<file path="config.mk">
export PLATFORM = ihp-sg13g2
export DESIGN_NAME = johnson_seq_ctrl
export DESIGN_NICKNAME = d
export VERILOG_FILES = /design/src/rtl/johnson_seq_ctrl.sv
export SDC_FILE = /design/constraint.sdc
export NUM_CORES = 1
export LEC_CHECK = 0
export ABC_AREA = 1
export BUFFER_PORTS_ARGS = -buffer_cell sg13g2_buf_4
export CORE_MARGIN = 35
export CORE_UTILIZATION = 45
export DETAILED_ROUTE_END_ITERATION = 8
export PLACE_DENSITY = 0.79
export SYNTH_ARGS = -nofsm -noshare
export SYNTH_HDL_FRONTEND = slang
export SYNTH_SLANG_ARGS = --single-unit
</file>
<file path="constraint.sdc">
create_clock -name clk -period 1.3 [get_ports clk]
set_clock_uncertainty 0.15 [all_clocks]
set_input_delay 0.39 -clock clk [delete_from_list [all_inputs] [get_ports clk]]
set_output_delay 0.39 -clock clk [all_outputs]
set_load 0.05 [all_outputs]
</file>
<file path="src/rtl/johnson_seq_ctrl.sv">
// johnson_seq_ctrl
//
// Command-driven sequencer for a WIDTH-bit Johnson (twisted-ring) counter.
// A command (step count, direction, optional seed load) is accepted over a
// valid/ready handshake in IDLE. The register is then shifted once per
// non-held cycle in RUN, and a one-cycle done pulse follows in DONE.
//
// Parameters
//   WIDTH  Johnson register width (>= 2); sequence length 2*WIDTH
//   CNT_W  step-count width
//
// Ports
//   clk        clock, rising edge
//   rst        asynchronous active-low reset
//   cmd_valid  command offered
//   cmd_ready  command can be accepted (IDLE only)
//   cmd_steps  number of shifts to perform (0 allowed)
//   cmd_dir    0 = forward, 1 = reverse
//   cmd_load   load cmd_seed on acceptance
//   cmd_seed   load value
//   hold       freezes stepping while in RUN
//   dout       Johnson register
//   phase      one-hot phase decode of dout; all-zero when dout is illegal
//   busy       state != IDLE
//   done       one-cycle completion pulse
//   err        sticky illegal-seed flag
//
// Build option
//   JSEQ_ILLEGAL_RECOVERY_EN  when defined, an illegal seed is replaced by 0
//                             and err is raised until the next acceptance;
//                             otherwise the seed is loaded as-is and err = 0.

module johnson_seq_ctrl #(
  parameter int unsigned WIDTH = 4,
  parameter int unsigned CNT_W = 8
) (
  input  logic                 clk,
  input  logic                 rst,
  input  logic                 cmd_valid,
  output logic                 cmd_ready,
  input  logic [CNT_W-1:0]     cmd_steps,
  input  logic                 cmd_dir,
  input  logic                 cmd_load,
  input  logic [WIDTH-1:0]     cmd_seed,
  input  logic                 hold,
  output logic [WIDTH-1:0]     dout,
  output logic [2*WIDTH-1:0]   phase,
  output logic                 busy,
  output logic                 done,
  output logic                 err
);

  localparam int unsigned PW = $clog2(2 * WIDTH);
  localparam logic [2*WIDTH-1:0] PHASE0 = 1;

  typedef enum logic [1:0] {
    IDLE,
    RUN,
    DONE
  } state_t;

  state_t             state, state_n;
  logic [WIDTH-1:0]   dout_q, dout_n;
  logic [CNT_W-1:0]   rem_q, rem_n;
  logic               dir_q, dir_n;

  logic [PW-1:0]      ones_cnt;
  logic [PW-1:0]      phase_idx;
  logic               dout_legal;

  // A legal Johnson code has at most one bit transition across the word.
  function automatic logic is_legal(input logic [WIDTH-1:0] v);
    logic [PW-1:0] trans;
    trans = '0;
    for (int unsigned i = 0; i < WIDTH - 1; i++) begin
      trans = trans + PW'(v[i] ^ v[i+1]);
    end
    return trans < PW'(2);
  endfunction

  function automatic logic [WIDTH-1:0] shift_fwd(input logic [WIDTH-1:0] v);
    return {~v[0], v[WIDTH-1:1]};
  endfunction

  function automatic logic [WIDTH-1:0] shift_rev(input logic [WIDTH-1:0] v);
    return {v[WIDTH-2:0], ~v[WIDTH-1]};
  endfunction

  // Phase decode. With dout[0]=1 the index is WIDTH + zeros = 2*WIDTH - ones;
  // computed modulo 2^PW, which is exact since ones >= 1 in that case.
  always_comb begin
    ones_cnt = '0;
    for (int unsigned i = 0; i < WIDTH; i++) begin
      ones_cnt = ones_cnt + PW'(dout_q[i]);
    end
    phase_idx  = dout_q[0] ? (PW'(2 * WIDTH) - ones_cnt) : ones_cnt;
    dout_legal = is_legal(dout_q);
    phase      = dout_legal ? (PHASE0 << phase_idx) : '0;
  end

`ifdef JSEQ_ILLEGAL_RECOVERY_EN
  logic err_q, err_n;
`endif

  always_comb begin
    state_n = state;
    dout_n  = dout_q;
    rem_n   = rem_q;
    dir_n   = dir_q;
`ifdef JSEQ_ILLEGAL_RECOVERY_EN
    err_n   = err_q;
`endif
    unique case (state)
      IDLE: begin
        if (cmd_valid) begin
          rem_n = cmd_steps;
          dir_n = cmd_dir;
`ifdef JSEQ_ILLEGAL_RECOVERY_EN
          err_n = 1'b0;
          if (cmd_load) begin
            if (is_legal(cmd_seed)) begin
              dout_n = cmd_seed;
            end else begin
              dout_n = '0;
              err_n  = 1'b1;
            end
          end
`else
          if (cmd_load) begin
            dout_n = cmd_seed;
          end
`endif
          state_n = (cmd_steps != '0) ? RUN : DONE;
        end
      end
      RUN: begin
        if (!hold) begin
          dout_n = dir_q ? shift_rev(dout_q) : shift_fwd(dout_q);
          rem_n  = rem_q - CNT_W'(1);
          if (rem_q == CNT_W'(1)) begin
            state_n = DONE;
          end
        end
      end
      DONE: begin
        state_n = IDLE;
      end
      default: begin
        state_n = IDLE;
      end
    endcase
  end

  always_ff @(posedge clk or negedge rst) begin
    if (!rst) begin
      state  <= IDLE;
      dout_q <= '0;
      rem_q  <= '0;
      dir_q  <= 1'b0;
    end else begin
      state  <= state_n;
      dout_q <= dout_n;
      rem_q  <= rem_n;
      dir_q  <= dir_n;
    end
  end

`ifdef JSEQ_ILLEGAL_RECOVERY_EN
  always_ff @(posedge clk or negedge rst) begin
    if (!rst) begin
      err_q <= 1'b0;
    end else begin
      err_q <= err_n;
    end
  end
  assign err = err_q;
`else
  assign err = 1'b0;
`endif

  assign dout      = dout_q;
  assign cmd_ready = (state == IDLE);
  assign busy      = (state != IDLE);
  assign done      = (state == DONE);

endmodule

</file>
==> results.md, run 1 <==
* Worst relative slew slack at 91.5%
* Wire per inst at 25.2 µm
* DR iter-0 viols at 110
* GPL Wtd Cong at 0.516
* Largest net degree at the start of global routing at 9
* Power Density at 1080 nW/µm²
* CP Capture Type: primary output
* Fmax at 0.742 GHz
* Lkg Pwr at 92.8 nW
* First-pass GRT wire length at 7900 µm
* Tap cells at 0
* Post-synthesis cell count at 165
* Via count at 1261
* Largest cells by area after synthesis: dfrbpq_1, nand2_1, nor2_1
* Clock buffer depth at 2
* Sequential fraction of the synthesis area at 38.4%
* Clock sink total at 15
* Row count at 16
* Cell variety after synth at 19
* Crit path arrival time at 0.81 ns
* Die area at 18300 µm²
* DR DRC count at 0
* Fraction of layout instances using a drive strength above 1 at 30.4%
* Final setup vio count at 8
* Synth Flop Type: dfrbpq_1
* I/O Buffers at 32
* Crit Path Class: reg -> out
* Die height at 135 µm
* CTS tree: done
* Worst skew pair latency at 0.19 ns
* Mapped Area at 1910 µm²
* CTS buffer count at 5
* Commonest non-fill, non-tap cell in the layout: nand2_1
* Min cycle time layout at 1.35 ns
* Actual slew at the worst max-slew pin at 0.214 ns
* CP Data Required Time at 0.76 ns
* Pre-antenna DRT Iters at 4
* Crit start category: flip-flop
* Hold Slack at 0.158 ns
* Starting density of the core at 48.8%
* Syn_area_per_cell at 11.6 µm²
* # H-tree levels at 2
* Clock root buffer: buf_2
* Total Power at 3.01 mW
* Utilization after layout at 71.3%
* Post-synth top area cell: dfrbpq_1
* Seq cells post-synth at 15
* DP Wirelength at 4170 µm
* Total GRT Usage at 3.95%
* Post-Place Cells at 201
* Post-route setup slack at -0.0474 ns
* Via density at 5.56
* Clock transition at path regs at 0.06 ns
* Max IR drop VDD at 8420 µV
* Die Width at 135 µm
* Final hold violations at 0
* Num ports at 34
* Unrepaired setup endpoints after global routing: yes
* Min-delay worst type: reg -> reg
* Finished Layout Cells at 227
* # nets final at 244
* Max-fanout violation count at 0
* Yosys top cell area share at 38.4%
* Total congestion overflow at 0
* Antenna fix cells at 0
* Failing checks: negative setup slack
* Syn. warnings at 1
* Flop2flop setup slack at 0 ns
* Final ANT Viol Nets at 0
* Final period util at 104%
* Vias in the first global route at 1204
* Area Growth Syn to Fin at 46.0%
* Max-cap violations at 0
* Syn Nets at 183
* Status: complete, but fails checks
* Final Slew Violations at 0
* Commonest cells after routing, fill and taps aside: nand2_1, inv_1, buf_1, buf_4, nor2_1
* CP Max Fanout at 3
* Drt total wl at 5730 µm
* Core box area at 3920 µm²
* Antenna violations before repair at 0
[layout make-up]
| cell class | instances | area, µm² |
|---|---|---|
| timing repair buffer | 57 | 764 |
| sequential | 15 | 744 |
| tie | 1 | 7.26 |
| clock buffer | 7 | 59.9 |
| clock inverter | 1 | 5.44 |
| fill | 191 | 1120 |
| inverter | 29 | 178 |
| multi-input combinational | 117 | 1040 |
[report_power, final]
part / internal, mW / total (mW) / switching [mW]
combinational: 0.682 / 1.69 / 1.01
clock: 0.0956 / 0.214 / 0.119
sequential: 0.944 / 1.11 / 0.165
[final timing paths]
path | start | to | depth (start not counted)
max | dout[0] | phase[1] | 4
min | state[1] | state[1] | 1
max reg2reg | state[0] | rem_q[7] | 7
min reg2reg | state[1] | state[1] | 1
max in group asynchronous | rst | dout[3] | 2
min in group asynchronous | rst | rem_q[7] | 1
[flip-flops by register name, indices dropped and copies added, names as in the netlist]
signal / count
dir_q: 1
state: 2
dout: 4
rem_q: 8
[metrics by stage]
stage / area (µm²) / TNS (ns) / setup slack (ns)
finish: 2790 / -0.167 / -0.0474
CTS: 2650 / -0.0521 / -0.0139
floorplan: 1950 / -0.0747 / -0.0275
detailed placement: 2460 / 0 / 0.0313
global route: 2790 / -0.657 / -0.111
global placement: 2460 / 0 / 0.0682
[routing by layer]
layer / GRT usage, % / share of wire [%] / vias to the layer above / wire length (µm)
Metal1: - / - / 647 / -
Metal2: 10.2 / 58 / 562 / 3330
Metal3: 5.94 / 38 / 50 / 2190
Metal4: 0.150 / 3.6 / 2 / 205
Metal5: 0 / 0.017 / - / 1
[cells in the mapped netlist, types with 2 or more instances]
library cell / count
a21oi_1: 11
nand2_1: 41
nor2b_1: 4
inv_4: 2
nor2_1: 23
nor3_1: 6
inv_1: 27
o21ai_1: 10
dfrbpq_1: 15
nand3_1: 11
buf_1: 2
a22oi_1: 4
nand2_2: 3
[critical path, stage by stage, from the launching register on]
cell	delay, ns
dfrbpq_2	0.21
inv_1	0.08
nand2_2	0.11
nor3_2	0.11
buf_8	0.12
[cell families (layout without fill, tap and decap cells)]
group	Yosys count	in the layout	synth area share, %
multiplexers	1	1	0.948
AO/OA/AOI/OAI	25	25	12.2
other	1	1	0.379
buffers and inverters	32	94	10.3
AND/OR/NAND/NOR	91	91	37.7
flip-flops	15	15	38.4
[what timing repair did]
| action | CTS | global route |
|---|---|---|
| setup buffers | 11 | 7 |
| pin swaps | 4 | 5 |
| hold buffers | 0 | 0 |
| resized for setup | 9 | 16 |
| endpoints found under the setup margin | 10 | 14 |
Note: power is estimated with default switching activity, not from simulation.
==> run 2, diff against run 1 <==
Settings changed: RECOVER_POWER set to 100.
==> results.md, run 2 (synthesis gave the netlist of run 1 again) <==
* Finished Layout Cells at 227 (unchanged)
* Hold Startpoint: state[1]
* Placement Setup Slack at 0.0313 ns (unchanged)
* Power Density at 1080 nW/µm² (about the same)
* Final Slew Violations at 0 (unchanged)
* CP Capture Type: primary output
* Antenna fix cells at 0 (unchanged)
* CP Data Required Time at 0.76 ns (about the same)
* Hold Crit Depth at 1 (unchanged)
* Fraction of layout instances using a drive strength above 1 at 29.1% (-1.3 points)
* Crit Path Class: reg -> out
* RR Startpoint: state[0]
* Lkg Pwr at 93.7 nW (+0.99%)
* Reg with most FFs: rem_q
* Actual slew at the worst max-slew pin at 0.217 ns (+0.00285 ns)
* Commonest non-fill, non-tap cell in the layout: nand2_1
* I/O Buffers at 32 (unchanged)
* Num ports at 34 (unchanged)
* Worst skew pair latency at 0.19 ns (about the same)
* Final hold violations at 0 (unchanged)
* Clock sink total at 15 (unchanged)
* Final setup vio count at 8 (unchanged)
* Via density at 5.56 (about the same)
* Die Width at 135 µm (unchanged)
* Worst relative slew slack at 91.4% (-0.11 points)
* Drt total wl at 5730 µm (+0.12%)
* Pre-antenna DRT Iters at 4 (unchanged)
* Antenna violations before repair at 0 (unchanged)
* Commonest cells after routing, fill and taps aside: nand2_1, inv_1, buf_1, nor2_1, buf_4
* Clock transition at path regs at 0.06 ns (about the same)
* Total GRT Usage at 3.95% (unchanged)
* DR iter-0 viols at 114 (+3.6%)
* Hold Path End: state[1]
* Min cycle time layout at 1.35 ns (-0.00199 ns)
* Min-delay worst type: reg -> reg
* Row count at 16 (unchanged)
* Post-route setup slack at -0.0454 ns (+0.00199 ns)
* Tap cells at 0 (unchanged)
* Post-Place Cells at 201 (unchanged)
* GPL Wtd Cong at 0.516 (unchanged)
* Clock buffer depth at 2 (unchanged)
* Area Growth Syn to Fin at 43.6%
* Fmax at 0.743 GHz (+0.15%)
* Wire per inst at 25.3 µm (+0.12%)
* Total congestion overflow at 0 (unchanged)
* First-pass GRT wire length at 7900 µm (unchanged)
* Flop2flop setup slack at 0.01 ns (about the same)
* CP Max Fanout at 3 (unchanged)
* CTS buffer count at 5 (unchanged)
* # H-tree levels at 2 (unchanged)
* DR DRC count at 0 (unchanged)
* Via count at 1262 (+0.079%)
* Final period util at 103% (-0.15 points)
* Crit start category: flip-flop
* Failing checks: negative setup slack
* # nets final at 244 (unchanged)
* Worst r2r dst: rem_q[7]
* Status: complete, but fails checks
* Unrepaired setup endpoints after global routing: yes
* Crit path arrival time at 0.81 ns (about the same)
* Fillers at 198 (+3.7%)
* Die area at 18300 µm² (unchanged)
* Die height at 135 µm (unchanged)
* Final ANT Viol Nets at 0 (unchanged)
* DP Wirelength at 4170 µm (unchanged)
* Worst reg2reg path depth at 7 (unchanged)
* Max-cap violations at 0 (unchanged)
* Max-fanout violation count at 0 (unchanged)
* CTS tree: done
* Clock root buffer: buf_2
* Vias in the first global route at 1204 (unchanged)
* Starting density of the core at 48.8% (unchanged)
* Largest net degree at the start of global routing at 9 (unchanged)
* Max reg flops at 8 (unchanged)
* Max IR drop VDD at 11500 µV (+37%)
* Core box area at 3920 µm² (unchanged)
==> run 2: through the flow <==
step	util, %	power, mW	setup TNS, ns	area [µm²]	hold WS, ns
3_3_place_gp	62.7	2.43	0	2460	0.144
3_5_place_dp	62.7	2.48	0	2460	0.146
5_1_grt	70.1	3.14	-0.969	2750	0.170
6_report	70.1	2.97	-0.168	2750	0.152
2_1_floorplan	-	2.00	-0.0747	1950	0.120
4_1_cts	67.5	2.81	-0.0521	2650	0.164
==> run 2: report_power, final <==
part           internal [mW]  total, mW  switching (mW)
Combinational          0.644       1.65            1.00
Sequential             0.944       1.11           0.162
Clock                 0.0956      0.213           0.118
==> run 2: routing by layer <==
metal	share of wire [%]	track usage (%)	routed length, µm	vias to the layer above
Metal2	57	10.2	3300	554
Metal5	0.017	0	1	-
Metal4	4.5	0.150	260	2
Metal1	-	-	-	647
Metal3	38	5.94	2170	59
==> run 2: final cells by class <==
type / instances / area (µm²) / area share [%]
clock inverters: 1 / 5.44 / 0.198
clock buffers: 7 / 59.9 / 2.18
inverters: 29 / 178 / 6.47
multi-input cells: 117 / 1030 / 37.4
flip-flops and latches: 15 / 744 / 27.1
tie cells: 1 / 7.26 / 0.264
repair buffers: 57 / 726 / 26.4
==> run 2: worst max path at each step <==
stage                         start       end  slack (ns)  depth (start not counted)
after global routing        dout[0]  phase[1]       -0.11                          4
after global placement    cmd_valid  rem_q[1]        0.07                          5
after detailed placement  cmd_valid  rem_q[5]        0.03                          7
after floorplan             dout[0]  phase[0]       -0.03                          3
after CTS                   dout[0]  phase[4]       -0.01                          4
final                       dout[0]  phase[1]       -0.05                          4
==> run 2: critical path: stages, from the launching register on <==
cell	delay (ns)
dfrbpq_2	0.21
inv_1	0.08
nand2_2	0.11
nor3_2	0.11
buf_8	0.12
==> run 2: what timing repair did <==
action / CTS / global route
setup endpoints to repair: 10 / 14
pin swaps: 4 / 5
setup buffers: 11 / 7
gates resized for setup: 9 / 16
hold buffers: 0 / 0
